**src/rtl/debug_dma_cmdq_pkg.sv**
```systemverilog
// Shared types for the debug DMA command sequencer: request/command formats,
// FSM state encoding and field widths.
package debug_dma_cmdq_pkg;

  localparam int NTHREAD      = 8;
  localparam int NTHREADIDMSB = 2;
  localparam int CMDQ_LENW    = 12;
  localparam int CMDQ_BUFAW   = 8;
  localparam int CMDQ_CNTW    = 8;
  localparam bit LUTRAMPROT   = 1'b1;

  typedef struct packed {
    logic clk;
  } iu_clk_type;

  typedef enum logic [1:0] {
    dma_NOP   = 2'd0,
    dma_READ  = 2'd1,
    dma_WRITE = 2'd2
  } dma_cmd_type;

  typedef enum logic [1:0] {
    CMDQ_IDLE  = 2'd0,
    CMDQ_ISSUE = 2'd1,
    CMDQ_WAIT  = 2'd2
  } cmdq_state_type;

  typedef struct packed {
    logic [NTHREADIDMSB:0]  tid;
    logic [31:0]            addr;
    logic [CMDQ_BUFAW-1:0]  buf_addr;
    logic [CMDQ_LENW-1:0]   len;
    dma_cmd_type            cmd;
  } debug_dma_cmdq_req_type;

  typedef struct packed {
    logic [31:0] addr;
    logic        par;
  } debug_dma_addr_reg_type;

  typedef struct packed {
    logic [CMDQ_BUFAW-1:0] buf_addr;
    logic [CMDQ_CNTW-1:0]  count;
    dma_cmd_type           cmd;
    logic                  last;
    logic                  par;
  } debug_dma_ctrl_reg_type;

  typedef struct packed {
    logic [NTHREADIDMSB:0]  tid;
    logic                   addr_we;
    logic                   ctrl_we;
    debug_dma_addr_reg_type addr_reg;
    debug_dma_ctrl_reg_type ctrl_reg;
  } debug_dma_cmdif_in_type;

endpackage

```
**src/rtl/debug_dma_cmdq_fifo.sv**
```systemverilog
// Per-channel request FIFO: distributed RAM with extra-bit wrap pointers.
// The full flag is registered from next-state pointers so the producer sees it one cycle after the filling push.
module debug_dma_cmdq_fifo
  import debug_dma_cmdq_pkg::*;
#(
  parameter int DEPTH = 4
) (
  input  logic                   clk,
  input  logic                   rst,
  input  logic                   push,
  input  logic                   pop,
  input  debug_dma_cmdq_req_type din,
  output debug_dma_cmdq_req_type dout,
  output logic                   full,
  output logic                   empty
);

  localparam int AW = $clog2(DEPTH);

  debug_dma_cmdq_req_type mem [DEPTH];
  logic [AW:0] wr_q, wr_d, rd_q, rd_d;
  logic        full_q, full_d;

  always_comb begin
    wr_d   = wr_q + (AW+1)'(push);
    rd_d   = rd_q + (AW+1)'(pop);
    full_d = (wr_d[AW] != rd_d[AW]) && (wr_d[AW-1:0] == rd_d[AW-1:0]);
  end

  always_ff @(posedge clk or negedge rst) begin
    if (!rst) begin
      wr_q   <= '0;
      rd_q   <= '0;
      full_q <= 1'b0;
    end else begin
      wr_q   <= wr_d;
      rd_q   <= rd_d;
      full_q <= full_d;
    end
  end

  always_ff @(posedge clk) begin
    if (push) mem[wr_q[AW-1:0]] <= din;
  end

  assign dout  = mem[rd_q[AW-1:0]];
  assign empty = (wr_q == rd_q);
  assign full  = full_q;

endmodule

```
**src/rtl/debug_dma_cmdq.sv**
```systemverilog
// Round-robin command sequencer in front of debug_dma: queues per-channel requests,
// splits them into MAXBURST chunks and tracks per-thread busy/completion from done.
//
// state      | meaning
// CMDQ_IDLE  | arbitrate channel heads whose tid is not busy; load working regs
// CMDQ_ISSUE | addr/ctrl write enables held until dma_cmd_ack
// CMDQ_WAIT  | chunk in flight; wait for done on the working tid
module debug_dma_cmdq
  import debug_dma_cmdq_pkg::*;
#(
  parameter int NCHAN    = 2,
  parameter int DEPTH    = 4,
  parameter int MAXBURST = 64,
  parameter bit PARITY   = LUTRAMPROT
) (
  input  iu_clk_type             gclk,
  input  logic                   rst,
  input  logic [NCHAN-1:0]       req_valid,
  output logic [NCHAN-1:0]       req_ready,
  input  debug_dma_cmdq_req_type req_data [NCHAN],
  output debug_dma_cmdif_in_type dma_cmd_in,
  input  logic                   dma_cmd_ack,
  input  logic                   done_valid,
  input  logic [NTHREADIDMSB:0]  done_tid,
  output logic [NTHREAD-1:0]     busy,
  output logic                   cmpl_valid,
  output logic [NTHREADIDMSB:0]  cmpl_tid,
  output logic                   err
);

  localparam int CW = (NCHAN > 1) ? $clog2(NCHAN) : 1;
  localparam logic [CMDQ_LENW-1:0] MAXB = CMDQ_LENW'(MAXBURST);

  logic clk;
  assign clk = gclk.clk;

  logic [NCHAN-1:0]       fifo_full, fifo_empty, fifo_push, fifo_pop;
  debug_dma_cmdq_req_type head [NCHAN];

  cmdq_state_type         state_q, state_d;
  logic [NTHREADIDMSB:0]  tid_q, tid_d;
  logic [31:0]            addr_q, addr_d;
  logic [CMDQ_BUFAW-1:0]  buf_q, buf_d;
  logic [CMDQ_LENW-1:0]   rem_q, rem_d;
  dma_cmd_type            cmd_q, cmd_d;
  logic [CW-1:0]          chan_q, chan_d, rr_q, rr_d;
  logic [NTHREAD-1:0]     busy_q, busy_d, last_q, last_d;
  logic                   cmpl_valid_q, cmpl_valid_d, err_q, err_d, init_q;
  logic [NTHREADIDMSB:0]  cmpl_tid_q, cmpl_tid_d;

  logic                   grant_vld;
  logic [CW-1:0]          grant_ch;
  logic [CMDQ_LENW-1:0]   chunk, rem_left;
  logic                   is_last;

  assign fifo_push = req_valid & req_ready;

  for (genvar c = 0; c < NCHAN; c++) begin : g_fifo
    debug_dma_cmdq_fifo #(.DEPTH(DEPTH)) u_fifo (
      .clk   (clk),
      .rst   (rst),
      .push  (fifo_push[c]),
      .pop   (fifo_pop[c]),
      .din   (req_data[c]),
      .dout  (head[c]),
      .full  (fifo_full[c]),
      .empty (fifo_empty[c])
    );
  end

  // Search starts at rr_q; uses registered busy only, so a done never feeds straight into a grant.
  always_comb begin
    logic [CW:0]   sum;
    logic [CW-1:0] idx;
    grant_vld = 1'b0;
    grant_ch  = '0;
    sum       = '0;
    idx       = '0;
    for (int i = 0; i < NCHAN; i++) begin
      sum = {1'b0, rr_q} + (CW+1)'(i);
      if (sum >= (CW+1)'(NCHAN)) sum = sum - (CW+1)'(NCHAN);
      idx = sum[CW-1:0];
      if (!grant_vld && !fifo_empty[idx] && !busy_q[head[idx].tid]) begin
        grant_vld = 1'b1;
        grant_ch  = idx;
      end
    end
  end

  assign chunk    = (rem_q > MAXB) ? MAXB : rem_q;
  assign is_last  = (rem_q <= MAXB);
  assign rem_left = rem_q - chunk;

  always_comb begin
    state_d      = state_q;
    tid_d        = tid_q;
    addr_d       = addr_q;
    buf_d        = buf_q;
    rem_d        = rem_q;
    cmd_d        = cmd_q;
    chan_d       = chan_q;
    rr_d         = rr_q;
    busy_d       = busy_q;
    last_d       = last_q;
    err_d        = err_q;
    cmpl_valid_d = 1'b0;
    cmpl_tid_d   = cmpl_tid_q;
    fifo_pop     = '0;
    dma_cmd_in   = '0;

    if (done_valid) begin
      busy_d[done_tid] = 1'b0;
      last_d[done_tid] = 1'b0;
      if (!busy_q[done_tid]) begin
        err_d = 1'b1;
      end else if (last_q[done_tid]) begin
        cmpl_valid_d = 1'b1;
        cmpl_tid_d   = done_tid;
      end
    end

    case (state_q)
      CMDQ_IDLE: begin
        if (grant_vld) begin
          rr_d = (grant_ch == CW'(NCHAN-1)) ? '0 : grant_ch + 1'b1;
          if (head[grant_ch].len == '0) begin
            fifo_pop[grant_ch] = 1'b1;
            err_d              = 1'b1;
          end else begin
            tid_d   = head[grant_ch].tid;
            addr_d  = head[grant_ch].addr;
            buf_d   = head[grant_ch].buf_addr;
            rem_d   = head[grant_ch].len;
            cmd_d   = head[grant_ch].cmd;
            chan_d  = grant_ch;
            state_d = CMDQ_ISSUE;
          end
        end
      end
      CMDQ_ISSUE: begin
        dma_cmd_in.tid               = tid_q;
        dma_cmd_in.addr_we           = 1'b1;
        dma_cmd_in.ctrl_we           = 1'b1;
        dma_cmd_in.addr_reg.addr     = addr_q;
        dma_cmd_in.addr_reg.par      = PARITY & (^addr_q);
        dma_cmd_in.ctrl_reg.buf_addr = buf_q;
        dma_cmd_in.ctrl_reg.count    = CMDQ_CNTW'(chunk);
        dma_cmd_in.ctrl_reg.cmd      = cmd_q;
        dma_cmd_in.ctrl_reg.last     = is_last;
        dma_cmd_in.ctrl_reg.par      = PARITY & (^{buf_q, CMDQ_CNTW'(chunk), cmd_q, is_last});
        if (dma_cmd_ack) begin
          busy_d[tid_q] = 1'b1;
          last_d[tid_q] = is_last;
          rem_d         = rem_left;
          addr_d        = addr_q + 32'(chunk);
          buf_d         = buf_q + chunk[CMDQ_BUFAW-1:0];
          if (rem_left == '0) begin
            fifo_pop[chan_q] = 1'b1;
            state_d          = CMDQ_IDLE;
          end else begin
            state_d = CMDQ_WAIT;
          end
        end
      end
      CMDQ_WAIT: begin
        if (done_valid && (done_tid == tid_q)) state_d = CMDQ_ISSUE;
      end
      default: state_d = CMDQ_IDLE;
    endcase
  end

  always_ff @(posedge clk or negedge rst) begin
    if (!rst) begin
      state_q      <= CMDQ_IDLE;
      tid_q        <= '0;
      addr_q       <= '0;
      buf_q        <= '0;
      rem_q        <= '0;
      cmd_q        <= dma_NOP;
      chan_q       <= '0;
      rr_q         <= '0;
      busy_q       <= '0;
      last_q       <= '0;
      err_q        <= 1'b0;
      cmpl_valid_q <= 1'b0;
      cmpl_tid_q   <= '0;
      init_q       <= 1'b0;
    end else begin
      state_q      <= state_d;
      tid_q        <= tid_d;
      addr_q       <= addr_d;
      buf_q        <= buf_d;
      rem_q        <= rem_d;
      cmd_q        <= cmd_d;
      chan_q       <= chan_d;
      rr_q         <= rr_d;
      busy_q       <= busy_d;
      last_q       <= last_d;
      err_q        <= err_d;
      cmpl_valid_q <= cmpl_valid_d;
      cmpl_tid_q   <= cmpl_tid_d;
      init_q       <= 1'b1;
    end
  end

  assign req_ready  = {NCHAN{init_q}} & ~fifo_full;
  assign busy       = busy_q;
  assign cmpl_valid = cmpl_valid_q;
  assign cmpl_tid   = cmpl_tid_q;
  assign err        = err_q;

endmodule

```
**config.mk**
```make
export PLATFORM = ihp-sg13g2
export DESIGN_NAME = debug_dma_cmdq
export DESIGN_NICKNAME = d
export VERILOG_FILES = /design/src/rtl/debug_dma_cmdq_pkg.sv /design/src/rtl/debug_dma_cmdq_fifo.sv /design/src/rtl/debug_dma_cmdq.sv
export SDC_FILE = /design/constraint.sdc
export NUM_CORES = 1
export LEC_CHECK = 0
export ABC_AREA = 1
export ABC_CLOCK_PERIOD_IN_PS = 2500
export CORE_MARGIN = 24
export CORE_UTILIZATION = 57
export CTS_CLUSTER_DIAMETER = 30
export CTS_CLUSTER_SIZE = 5
export DETAILED_ROUTE_END_ITERATION = 8
export DONT_BUFFER_PORTS = 1
export PLACE_DENSITY = 0.79
export SKIP_LAST_GASP = 1
export SYNTH_ARGS = -nofsm -noshare
export SYNTH_HDL_FRONTEND = slang
export SYNTH_SLANG_ARGS = --single-unit
```
**constraint.sdc**
```tcl
create_clock -name gclk -period 2.5 [get_ports gclk]
set_input_delay 0.125 -clock gclk [delete_from_list [all_inputs] [get_ports gclk]]
set_output_delay 0.125 -clock gclk [all_outputs]
set_load 0.02 [all_outputs]
```
==> qor.tcl, run 1 <==
set qor(cell_breakdown_of_the_critical_path) {nor4_2 -> nand2_1 -> nand2_2 -> nand3_1 -> o21ai_1 -> nand2_2 -> nand2_2 -> nand3_1 -> nand2_2 -> nand2_2 -> nand2_2 -> nand4_1 -> nor3_2 -> nand4_1 -> buf_2 -> buf_2 -> nor2_2 -> nand2_2 -> nor2_2 -> nand4_1 -> a21oi_1}
set qor(internal_power_uw) 38100
set qor(hold-path-cell-count) 4
set qor(syn_avg_cell_area_sq_um) 15.0
set qor(globalRouteOverflowTotal) 0
set qor(mappedNetlistArea_sq_um) 51100
set qor(clock-skew-final_ns) 0.0141
set qor(n_antenna_cell) 0
set qor(worst_slack_ns) -0.196
set qor(leakage_uw) 1.83
set qor(port-buffer-count) 0
set qor(pins_over_their_fanout_limit) 4
set qor(synth-seq-cells) 553
set qor(failing_checks) {max-fanout violations, negative setup slack}
set qor(power.ir.vdd_worst_uv) 43400
set qor(clkSlewWorstSetupHoldPaths_ns) 0.02
set qor(floorplan.tapcells) 0
set qor(ys_top_cells_by_area) {dfrbpq_1 53%, o21ai_1 12%, nand2_1 11%, a21oi_1 4.7%, inv_1 3.3%}
set qor(cp_data_required_time_ns) 2.77
set qor(die-area_sq_um) 121000
set qor(die_w_um) 347
set qor(insertion_delay_ns) 0.41
set qor(worst_r2r_startpoint) {rem_q[10]$_DFFE_PN0P_}
set qor(start_kind) {flip-flop}
set qor(timing.reg2reg.worst_path_depth) 21
set qor(boundaryPins) 196
set qor(run_status) {finished, violations left}
set qor(num_vias) 27941
set qor(core_area_sq_um) 88200
set qor(synth_top_area_share_pct) 53.0
set qor(crit_path_start) {rem_q[10]$_DFFE_PN0P_}
set qor(avgRoutedWirePerCell_um) 28.5
set qor(clock_path_buffers) 4
set qor(period_share_pct) 108
set qor(grt_start_max_net_pins) 98
set qor(grt_use_total_pct) 12.8
set qor(number_of_buffers_created_by_cts) 199
set qor(initial_antenna_violation_count) 0
set qor(viasPerCell) 6.17
set qor(first_iter_violations) 2433
set qor(row_count) 78
set qor(first_global_vias) 25763
set qor(synth.distinct_cells) 34
set qor(layout.nets) 4542
set qor(timing.final.hold_violations) 0
set qor(critPathMostFrequentCell) {nand2_2}
set qor(dominantRegCellSynth) {dfrbpq_1}
set qor(fillcell_total) 3226
set qor(htreeDepth) 5
set qor(cts_tree) {built}
set qor(dp_worst_setup_slack_ns) -0.185
set qor(synth_most_common_cell) {nand2_1}
set qor(share_clk_of_total_power_pct) 30.6
set qor(maxSlewViolCount) 0
set qor(detail_route.wirelength_um) 129000
set qor(timing_worst_setup_path_type) {flip-flop to flip-flop}
set qor(number_of_clock_sinks_seen_by_cts) 553
set qor(antenna_violating_nets_post_route) 0
set qor(finalWorstPathRequiredPeriod_ns) 2.70
set qor(cp_slowest_stage_delay_ns) 0.24
set qor(crit_path_top_delay_cell) {nor4_2}
set qor(multiInputGateArea_sq_um) 20400
set qor(max-slew-margin-rel_pct) 77.5
set qor(first_pass_iters) 5
set qor(synth_common_cells) {756 x nand2_1, 675 x o21ai_1, 553 x dfrbpq_1}
set qor(power_dissipated_by_switching_net_loads_uw) 17800
set qor(p_sw_share_pct) 31.9
set qor(detailed_place_hpwl_um) 88300
set qor(drive_gt1_share_pct) 10.6
set qor(power.share.sequential_pct) 34.8
set qor(yosys_warnings) 1
set qor(fin_total_pwr_uw) 55900
set qor(synth.largest_area_cell) {dfrbpq_1}
set qor(floorplan.die.height_um) 347
set qor(gp_routability_congestion) 0.530
set qor(effective_utilization_at_floorplan_pct) 57.9
set qor(final-seq-area_sq_um) 27100
set qor(grt_first_pass_wirelength_um) 183000
set qor(min_path_type) {input pin to flip-flop}
set qor(proportion_of_synthesized_chip_area_in_sequential_cells_pct) 53.0
set qor(worst_pin_slew_ns) 0.564
set qor(drv_cap) 0
set qor(cts.root.buffer_cell) {buf_16}
set qor(synthCells) 3407
set qor(worst_hold_startpoint) {done_tid[0]}
set qor(setup_repair_after_global_routing_missed_its_margin) {true}
set qor(syn2layout_area_growth_pct) 36.5
set qor(worst-endpoint-arrival_ns) 2.97
set qor(setup_violations) 61
set qor(drc) 0
set qor(timing.critical_path.to_type) {flip-flop}
set qor(power.density_nw_per_um2) 802
set qor(fmax_achieved_mhz) 371
set qor(critPathMaxFanout) 7
set qor(power.combinational.fraction_pct) 34.7
==> flip-flops by register name (all words and copies together) (netlist names) <==
signal and flops:
g_fifo.u_fifo.full 2, rr_q 1, g_fifo.u_fifo.mem 456, buf_q 8
init_q 1, g_fifo.u_fifo.wr_q 6, cmd_q 2, g_fifo.u_fifo.rd_q 6
chan_q 1, cmpl_valid 1, rem_q 12, cmpl_tid 3
err 1, state_q 2, tid_q 3, busy 8
addr_q 32, last_q 8
==> layout make-up <==
class,instances,share of cell area [%]
multi-input combinational,2278,29.2
tie,458,4.77
timing repair buffer,614,9.67
clock buffer,226,14.2
sequential,553,38.9
inverter,315,2.53
clock inverter,81,0.729
==> placed cells by master (no fill, tap or decap) <==
cell and n:
inv_2 43, and2_1 5, nor4_2 1, buf_1 388, dfrbpq_2 5, a21oi_2 9, a221oi_1 26, a22oi_1 27
nand2_1 714, a21o_1 65, mux2_1 1, xor2_1 15, tiehi 457, o21ai_1 675, nor4_1 4, nand4_1 17
dlygate4sd3_1 126, a21oi_1 254, inv_8 1, nor2_1 127, buf_8 36, nor2_2 22, nand3b_1 15, nor2b_1 10
inv_1 348, dfrbpq_1 548, buf_4 12, nand3_1 116, and3_1 12, nand2b_1 17, nor3_2 5, inv_4 4
nor3_1 16, xnor2_1 61, buf_16 226, tielo 1, nand2_2 61, nor2b_2 3, buf_2 52
==> power by group through the flow <==
stage	Sequential [uW]	Clock, uW	Combinational [uW]
final	19400	17100	19400
after global routing	19700	17500	20900
after CTS	19400	17000	16200
after detailed placement	19400	0	15600
after global placement	19300	0	15200
after floorplan	18700	0	10300
==> worst max-delay path, delay by kind of cell (launching register included) <==
kind / cells / cell delay (ns)
AOI/OAI and AO/OA: 2 / 0.26
DFF: 1 / 0.19
buffers and inverters: 2 / 0.25
and+or+nand+nor: 17 / 1.88
==> kinds of logic after synthesis <==
family / after synthesis / share of synthesized area (%)
compound gates: 1056 / 19.6
xor+xnor: 76 / 2.16
buf+inv: 574 / 7.53
flops: 553 / 53.0
mux: 1 / 0.0355
other cells: 2 / 0.0284
simple gates: 1145 / 17.6
==> worst paths after layout <==
path                       slack [ns]                                    end
setup / recovery                -0.20                 addr_q[30]$_DFFE_PN0P_
hold / removal                   0.02                          err$_DFF_PN0_
setup reg to reg                -0.20                 addr_q[30]$_DFFE_PN0P_
hold reg to reg                  0.28  g_fifo[0].u_fifo.mem[1][47]$_DFFE_PP_
max in group asynchronous        1.75                    last_q[0]$_DFF_PN0_
min in group asynchronous        0.42                 addr_q[16]$_DFFE_PN0P_
==> per-layer routing <==
metal / share of wire [%] / up-vias / wire length (um) / global-route usage (%)
Metal5: 0.077 / - / 100 / 0
Metal4: 8.1 / 20 / 10400 / 0.299
Metal3: 40 / 1482 / 51400 / 18.8
Metal2: 52 / 13088 / 67100 / 33.7
Metal1: - / 13351 / - / -
==> timing repair <==
item | 4_1_cts | 5_1_grt
endpoints found under the setup margin | 51 | 66
gates resized for setup | 13 | 167
setup buffers | 9 | 56
hold endpoints to repair | 570 | 21
hold buffers | 124 | 5
pin swaps | 5 | 55
==> through the flow <==
stage | util, % | hold WS [ns] | setup TNS [ns] | cells | cell area [sq um]
2_1_floorplan | - | 0.222 | 0 | 3863 | 54400
3_3_place_gp | 63.0 | 0.246 | -0.443 | 4026 | 55500
3_5_place_dp | 63.0 | 0.250 | -0.894 | 4026 | 55500
4_1_cts | 77.2 | -0.174 | 0 | 4466 | 68100
5_1_grt | 79.0 | 0.00843 | -16.79 | 4525 | 69700
6_report | 79.0 | 0.0209 | -6.02 | 4525 | 69700
Power figures use the tool's default switching activity.
==> inputs of run 2 (changes only) <==
MAX_ROUTING_LAYER = Metal4   (was default)
TNS_END_PERCENT = 5   (was default)
==> qor.tcl, run 2 (synthesis results as in run 1) <==
set qor(timing.critical_path.to_type) {flip-flop}
set qor(start_kind) {flip-flop}
set qor(cell_breakdown_of_the_critical_path) {buf_1 -> a21oi_1 -> o21ai_1 -> nand2_1 -> mux2_1 -> nand3b_1 -> nor2b_2 -> nand3_1 -> nand2_2 -> buf_8 -> o21ai_1 -> nand2_2 -> nor2_2 -> nand4_1 -> nand2_2 -> nand3_1 -> buf_4 -> nand2_2 -> nand2_2 -> nand2_2 -> nand2_2 -> nor2_2}
set qor(critPathMaxFanout) 8 ;# +1
set qor(effective_utilization_at_floorplan_pct) 57.9 ;# unchanged
set qor(die_w_um) 347 ;# unchanged
set qor(num_vias) 27281 ;# -2.4%
set qor(pins_over_their_fanout_limit) 1 ;# -3
set qor(worst_pin_slew_ns) 0.434 ;# -0.130 ns
set qor(cp_slowest_stage_delay_ns) 0.23 ;# about the same
set qor(worst-endpoint-arrival_ns) 2.90 ;# -0.07 ns
set qor(layout.cells.most_common_list) {729 x nand2_1, 675 x o21ai_1, 547 x dfrbpq_1, 457 x tiehi, 406 x buf_1}
set qor(layout_commonest_cell) {nand2_1}
set qor(leakage_uw) 1.85 ;# +0.82%
set qor(layout.nets) 4526 ;# -0.35%
set qor(cts_tree) {built}
set qor(place.detailed.instances) 4026 ;# unchanged
set qor(initial_antenna_violation_count) 1 ;# +1
set qor(port-buffer-count) 0 ;# unchanged
set qor(instance_area_after_placement_sq_um) 55500 ;# unchanged
set qor(clock_path_buffers) 4 ;# unchanged
set qor(avgRoutedWirePerCell_um) 27.4 ;# -3.8%
set qor(worst_slack_ns) -0.117 ;# +0.0796 ns
set qor(detailed_place_hpwl_um) 88300 ;# unchanged
set qor(core_area_sq_um) 88200 ;# unchanged
set qor(setup_repair_after_global_routing_missed_its_margin) {true}
set qor(die-area_sq_um) 121000 ;# unchanged
set qor(insertion_delay_ns) 0.40 ;# about the same
set qor(layout.cell_area.non_filler_sq_um) 68600 ;# -1.6%
set qor(fmax_achieved_mhz) 382 ;# +3.0%
set qor(cp_data_required_time_ns) 2.78 ;# about the same
set qor(floorplan.tapcells) 0 ;# unchanged
set qor(cts.root.buffer_cell) {buf_16}
set qor(period_share_pct) 105 ;# -3.2 points
set qor(gp_routability_congestion) 0.658 ;# +24%
set qor(failing_checks) {max-fanout violations, negative setup slack}
set qor(number_of_buffers_created_by_cts) 199 ;# unchanged
set qor(post_layout_nonfiller_instances) 4510 ;# -0.33%
set qor(clkSlewWorstSetupHoldPaths_ns) 0.02 ;# about the same
set qor(htreeDepth) 5 ;# unchanged
set qor(detail_route.wirelength_um) 124000 ;# -4.1%
set qor(grt_start_max_net_pins) 98 ;# unchanged
set qor(max-slew-margin-rel_pct) 82.7 ;# +5.2 points
set qor(finalWorstPathRequiredPeriod_ns) 2.62 ;# -0.0796 ns
set qor(viasPerCell) 6.05 ;# -2.0%
set qor(maxSlewViolCount) 0 ;# unchanged
set qor(setup_violations) 48 ;# -21%
set qor(clock-skew-final_ns) 0.0149 ;# +0.000811 ns
set qor(path_delay_family) {simple AND/OR/NAND/NOR gates}
set qor(globalRouteOverflowTotal) 0 ;# unchanged
set qor(power.density_nw_per_um2) 780 ;# -2.8%
set qor(utilization_pct) 77.8 ;# -1.2 points
set qor(syn2layout_area_growth_pct) 34.3
set qor(grt_use_total_pct) 17.7 ;# +4.9 points
set qor(timing.final.hold_violations) 0 ;# unchanged
set qor(boundaryPins) 196 ;# unchanged
set qor(row_count) 78 ;# unchanged
set qor(critical_path_buf_inv_count) 3 ;# +1
set qor(first_pass_iters) 5 ;# unchanged
set qor(timing_worst_setup_path_type) {flip-flop to flip-flop}
set qor(first_iter_violations) 2054 ;# -16%
set qor(fin_total_pwr_uw) 53500 ;# -4.4%
set qor(critPathMostFrequentCell) {nand2_2}
set qor(min_path_type) {input pin to flip-flop}
set qor(fillcell_total) 3408 ;# +5.6%
set qor(number_of_clock_sinks_seen_by_cts) 553 ;# unchanged
set qor(fin_worst_hold_slack_ns) 0.0668 ;# +0.0459 ns
set qor(drive_gt1_share_pct) 9.29 ;# -1.3 points
set qor(crit_path_top_delay_cell) {dfrbpq_2}
set qor(run_status) {finished, violations left}
set qor(number_of_flip_flops_in_the_largest_register) 456 ;# unchanged
set qor(first_global_vias) 25883 ;# +0.47%
set qor(drv_cap) 0 ;# unchanged
set qor(grt_first_pass_wirelength_um) 183000 ;# +0.27%
set qor(antenna_violating_nets_post_route) 0 ;# unchanged
set qor(power.ir.vdd_worst_uv) 21400 ;# -51%
set qor(floorplan.die.height_um) 347 ;# unchanged
set qor(drc) 0 ;# unchanged
==> run 2: timing repair <==
| item | CTS | global route |
|---|---|---|
| hold endpoints to repair | 570 | 0 |
| pin swaps | 0 | 33 |
| endpoints found under the setup margin | 51 | 67 |
| hold buffers | 124 | 0 |
| setup buffers | 1 | 33 |
| resized for setup | 4 | 68 |
==> run 2: area by class of cell <==
cell class                      instances  area [sq um]  share of cell area [%]
Multi-Input combinational cell       2278         20300                    29.5
Tie cell                              458          3320                    4.85
Clock buffer                          226          9880                    14.4
Antenna cell                            1          5.44                 0.00793
Sequential cell                       553         27100                    39.5
Clock inverter                         81           508                   0.741
Inverter                              315          1760                    2.56
Timing Repair Buffer                  598          5770                    8.41
==> run 2: final timing paths <==
check	end	cells after the start	from	slack (ns)
max	g_fifo[0].u_fifo.full$_DFF_PN0_	22	g_fifo[0].u_fifo.rd_q[0]$_DFF_PN0_	-0.12
min	busy[5]$_DFF_PN0_	4	done_tid[1]	0.07
max reg2reg	g_fifo[0].u_fifo.full$_DFF_PN0_	22	g_fifo[0].u_fifo.rd_q[0]$_DFF_PN0_	-0.12
min reg2reg	g_fifo[0].u_fifo.mem[3][4]$_DFFE_PP_	2	g_fifo[0].u_fifo.mem[3][4]$_DFFE_PP_	0.29
max in group asynchronous	g_fifo[1].u_fifo.rd_q[2]$_DFF_PN0_	5	rst	1.37
min in group asynchronous	err$_DFF_PN0_	3	rst	0.63
==> run 2: report_power, final <==
part | switching (uW) | internal (uW) | total (uW)
combinational | 11000 | 6070 | 17000
clock | 4320 | 12700 | 17000
sequential | 1670 | 17700 | 19400
total | 17000 | 36500 | 53500
==> run 2: per-stage QoR <==
step	setup WS, ns	TNS (ns)
4_1_cts	-0.0740	-5.72
6_report	-0.117	-2.53
5_1_grt	-0.291	-11.64
3_3_place_gp	-0.136	-0.443
3_5_place_dp	-0.185	-0.894
2_1_floorplan	0.139	0
==> run 2: worst register-to-register path: cells and delay by family (launching register included) <==
family	cells	stage delay, ns
buf+inv	3	0.36
mux	1	0.16
compound gates	3	0.33
flops	1	0.23
simple gates	15	1.42
==> run 2: routing by layer <==
layer | vias to the layer above | part of all wire, % | GRT usage (%) | routed length (um)
Metal1 | 13338 | - | - | -
Metal2 | 12589 | 52 | 33.5 | 64400
Metal3 | 1354 | 41 | 18.9 | 50500
Metal4 | 0 | 7.1 | 0.390 | 8800
Metal5 | - | 0 | - | 0
==> inputs of run 3 (changes only) <==
ABC_CLOCK_PERIOD_IN_PS = default   (was 2500)
RECOVER_POWER = 50   (was default)
==> qor.tcl, run 3 (synthesis results as in run 1) <==
set qor(clock-skew-final_ns) 0.0152 ;# +0.000233 ns
set qor(drc) 0 ;# unchanged
set qor(drv_cap) 0 ;# unchanged
set qor(number_of_clock_sinks_seen_by_cts) 553 ;# unchanged
set qor(row_count) 78 ;# unchanged
set qor(insertion_delay_ns) 0.40 ;# about the same
set qor(worst_r2r_startpoint) {g_fifo[0].u_fifo.rd_q[0]$_DFF_PN0_}
set qor(number_of_buffers_created_by_cts) 199 ;# unchanged
set qor(globalRouteOverflowTotal) 0 ;# unchanged
set qor(power.ir.vdd_worst_uv) 21400 ;# -0.35%
set qor(worst_pin_slew_ns) 0.439 ;# +0.00501 ns
set qor(core_area_sq_um) 88200 ;# unchanged
set qor(post_layout_nonfiller_instances) 4510 ;# unchanged
set qor(gp_routability_congestion) 0.658 ;# unchanged
set qor(cell_breakdown_of_the_critical_path) {buf_1 -> a21oi_1 -> o21ai_1 -> nand2_1 -> mux2_1 -> nand3b_1 -> nor2b_2 -> nand3_1 -> nand2_2 -> buf_8 -> o21ai_1 -> nand2_2 -> nor2_2 -> nand4_1 -> nand2_2 -> nand3_1 -> buf_4 -> nand2_2 -> nand2_2 -> nand2_2 -> nand2_2 -> nor2_2}
set qor(pins_over_their_fanout_limit) 1 ;# unchanged
set qor(htreeDepth) 5 ;# unchanged
set qor(crit_path_start) {g_fifo[0].u_fifo.rd_q[0]$_DFF_PN0_}
set qor(die-area_sq_um) 121000 ;# unchanged
set qor(fin_total_pwr_uw) 53500 ;# about the same
set qor(failing_checks) {max-fanout violations, negative setup slack}
set qor(detailed_place_hpwl_um) 88300 ;# unchanged
set qor(timing.final.hold_violations) 0 ;# unchanged
set qor(utilization_pct) 77.8 ;# about the same
set qor(die_w_um) 347 ;# unchanged
set qor(grt_first_pass_wirelength_um) 183000 ;# unchanged
set qor(first_global_vias) 25883 ;# unchanged
set qor(p_sw_share_pct) 31.7 ;# +0.033 points
set qor(crit_path_top_delay_cell) {dfrbpq_2}
set qor(first_pass_iters) 5 ;# unchanged
set qor(internal_power_uw) 36500 ;# about the same
set qor(critPathMostFrequentCell) {nand2_2}
set qor(power_dissipated_by_switching_net_loads_uw) 17000 ;# +0.14%
set qor(layout.cells.most_common_list) {729 x nand2_1, 675 x o21ai_1, 547 x dfrbpq_1, 457 x tiehi, 410 x buf_1}
set qor(avgRoutedWirePerCell_um) 27.5 ;# about the same
set qor(setup_repair_after_global_routing_missed_its_margin) {true}
set qor(worst-endpoint-arrival_ns) 2.90 ;# about the same
set qor(place.detailed.instances) 4026 ;# unchanged
set qor(worst_slack_ns) -0.124 ;# -0.00711 ns
set qor(syn2layout_area_growth_pct) 34.3 ;# about the same
set qor(critical_path_buf_inv_count) 3 ;# unchanged
set qor(drive_gt1_share_pct) 9.20 ;# -0.089 points
set qor(antenna_violating_nets_post_route) 0 ;# unchanged
set qor(power.combinational.fraction_pct) 31.9 ;# about the same
set qor(share_clk_of_total_power_pct) 31.9 ;# about the same
set qor(detail_route.wirelength_um) 124000 ;# about the same
set qor(maxSlewViolCount) 0 ;# unchanged
set qor(initial_antenna_violation_count) 1 ;# unchanged
set qor(grt_use_total_pct) 17.7 ;# unchanged
set qor(boundaryPins) 196 ;# unchanged
set qor(clkSlewWorstSetupHoldPaths_ns) 0.02 ;# about the same
set qor(clock_path_buffers) 4 ;# unchanged
set qor(floorplan.die.height_um) 347 ;# unchanged
set qor(max-slew-margin-rel_pct) 82.5 ;# -0.20 points
set qor(cp_data_required_time_ns) 2.78 ;# about the same
set qor(start_kind) {flip-flop}
set qor(floorplan.tapcells) 0 ;# unchanged
set qor(grt_start_max_net_pins) 98 ;# unchanged
set qor(first_iter_violations) 2090 ;# +1.8%
set qor(cts.root.buffer_cell) {buf_16}
set qor(number_of_flip_flops_in_the_largest_register) 456 ;# unchanged
set qor(finalWorstPathRequiredPeriod_ns) 2.62 ;# +0.00711 ns
set qor(port-buffer-count) 0 ;# unchanged
set qor(worst_hold_startpoint) {done_tid[1]}
set qor(critPathMaxFanout) 8 ;# unchanged
set qor(layout.nets) 4526 ;# unchanged
set qor(leakage_uw) 1.85 ;# about the same
set qor(layout_commonest_cell) {nand2_1}
set qor(min_path_type) {input pin to flip-flop}
set qor(fmax_achieved_mhz) 381 ;# -0.27%
set qor(viasPerCell) 6.05 ;# about the same
set qor(fillcell_total) 3411 ;# +0.088%
set qor(cp_slowest_stage_delay_ns) 0.23 ;# about the same
set qor(timing.critical_path.to_type) {flip-flop}
set qor(power.density_nw_per_um2) 780 ;# about the same
set qor(num_vias) 27299 ;# +0.066%
set qor(cts_tree) {built}
set qor(run_status) {finished, violations left}
set qor(setup_violations) 48 ;# unchanged
set qor(power.share.sequential_pct) 36.3 ;# about the same
set qor(timing_worst_setup_path_type) {flip-flop to flip-flop}
set qor(period_share_pct) 105 ;# +0.28 points
set qor(path_delay_family) {simple AND/OR/NAND/NOR gates}
set qor(effective_utilization_at_floorplan_pct) 57.9 ;# unchanged
-- run 3: cell count changes in the layout (fill, tap and decap cells not counted) --
cell	before	now
buf_2	48	46
buf_4	12	10
buf_1	406	410
-- run 3: per-stage QoR --
stage          setup WS [ns]  hold slack [ns]  TNS [ns]  cell area, sq um
4_1_cts              -0.0740          0.00198     -5.72             68000
5_1_grt               -0.291           0.0162    -11.64             68600
6_report              -0.124           0.0723     -2.29             68600
3_5_place_dp          -0.185            0.250    -0.894             55500
2_1_floorplan          0.139            0.222         0             54400
3_3_place_gp          -0.136            0.246    -0.443             55500
-- run 3: final timing paths --
kind,endpoint,slack [ns],cells after the start
min in group asynchronous,err$_DFF_PN0_,0.62,3
hold / removal,busy[5]$_DFF_PN0_,0.07,4
max in group asynchronous,g_fifo[1].u_fifo.wr_q[0]$_DFF_PN0_,1.36,5
setup / recovery,g_fifo[0].u_fifo.full$_DFF_PN0_,-0.12,22
hold reg to reg,g_fifo[0].u_fifo.mem[1][47]$_DFFE_PP_,0.28,2
setup reg to reg,g_fifo[0].u_fifo.full$_DFF_PN0_,-0.12,22
-- run 3: per-layer routing --
layer | wire length (um) | track usage, % | part of all wire [%]
Metal2 | 64100 | 33.5 | 52
Metal3 | 50700 | 18.9 | 41
Metal4 | 9060 | 0.390 | 7.3
Metal5 | 0 | - | 0
-- run 3: layout make-up --
class,instances,area (sq um),share of cell area [%]
clock inverters,81,508,0.741
clock buffers,226,9880,14.4
diodes,1,5.44,0.00794
flip-flops and latches,553,27100,39.5
repair buffers,598,5750,8.39
multi-input cells,2278,20300,29.5
inverters,315,1760,2.56
tie cells,458,3320,4.85
-- run 3: power groups by stage --
stage / clock network [uW] / registers, uW / logic, uW
final: 17100 / 19400 / 17100
after global routing: 17500 / 19700 / 18600
after floorplan: 0 / 18700 / 10300
after detailed placement: 0 / 19400 / 15600
after CTS: 17000 / 19400 / 16100
after global placement: 0 / 19300 / 15200
-- run 3: tightest hold or removal path, cell delays in order --
cell and delay [ns]:
nor2_1 0.07, inv_1 0.07, nor2_1 0.05, o21ai_1 0.08
-- run 3: timing repair --
action,4_1_cts,5_1_grt
pin swaps,0,33
resized for setup,4,68
hold endpoints to repair,570,0
hold buffers,124,0
endpoints found under the setup margin,51,67
setup buffers,1,33
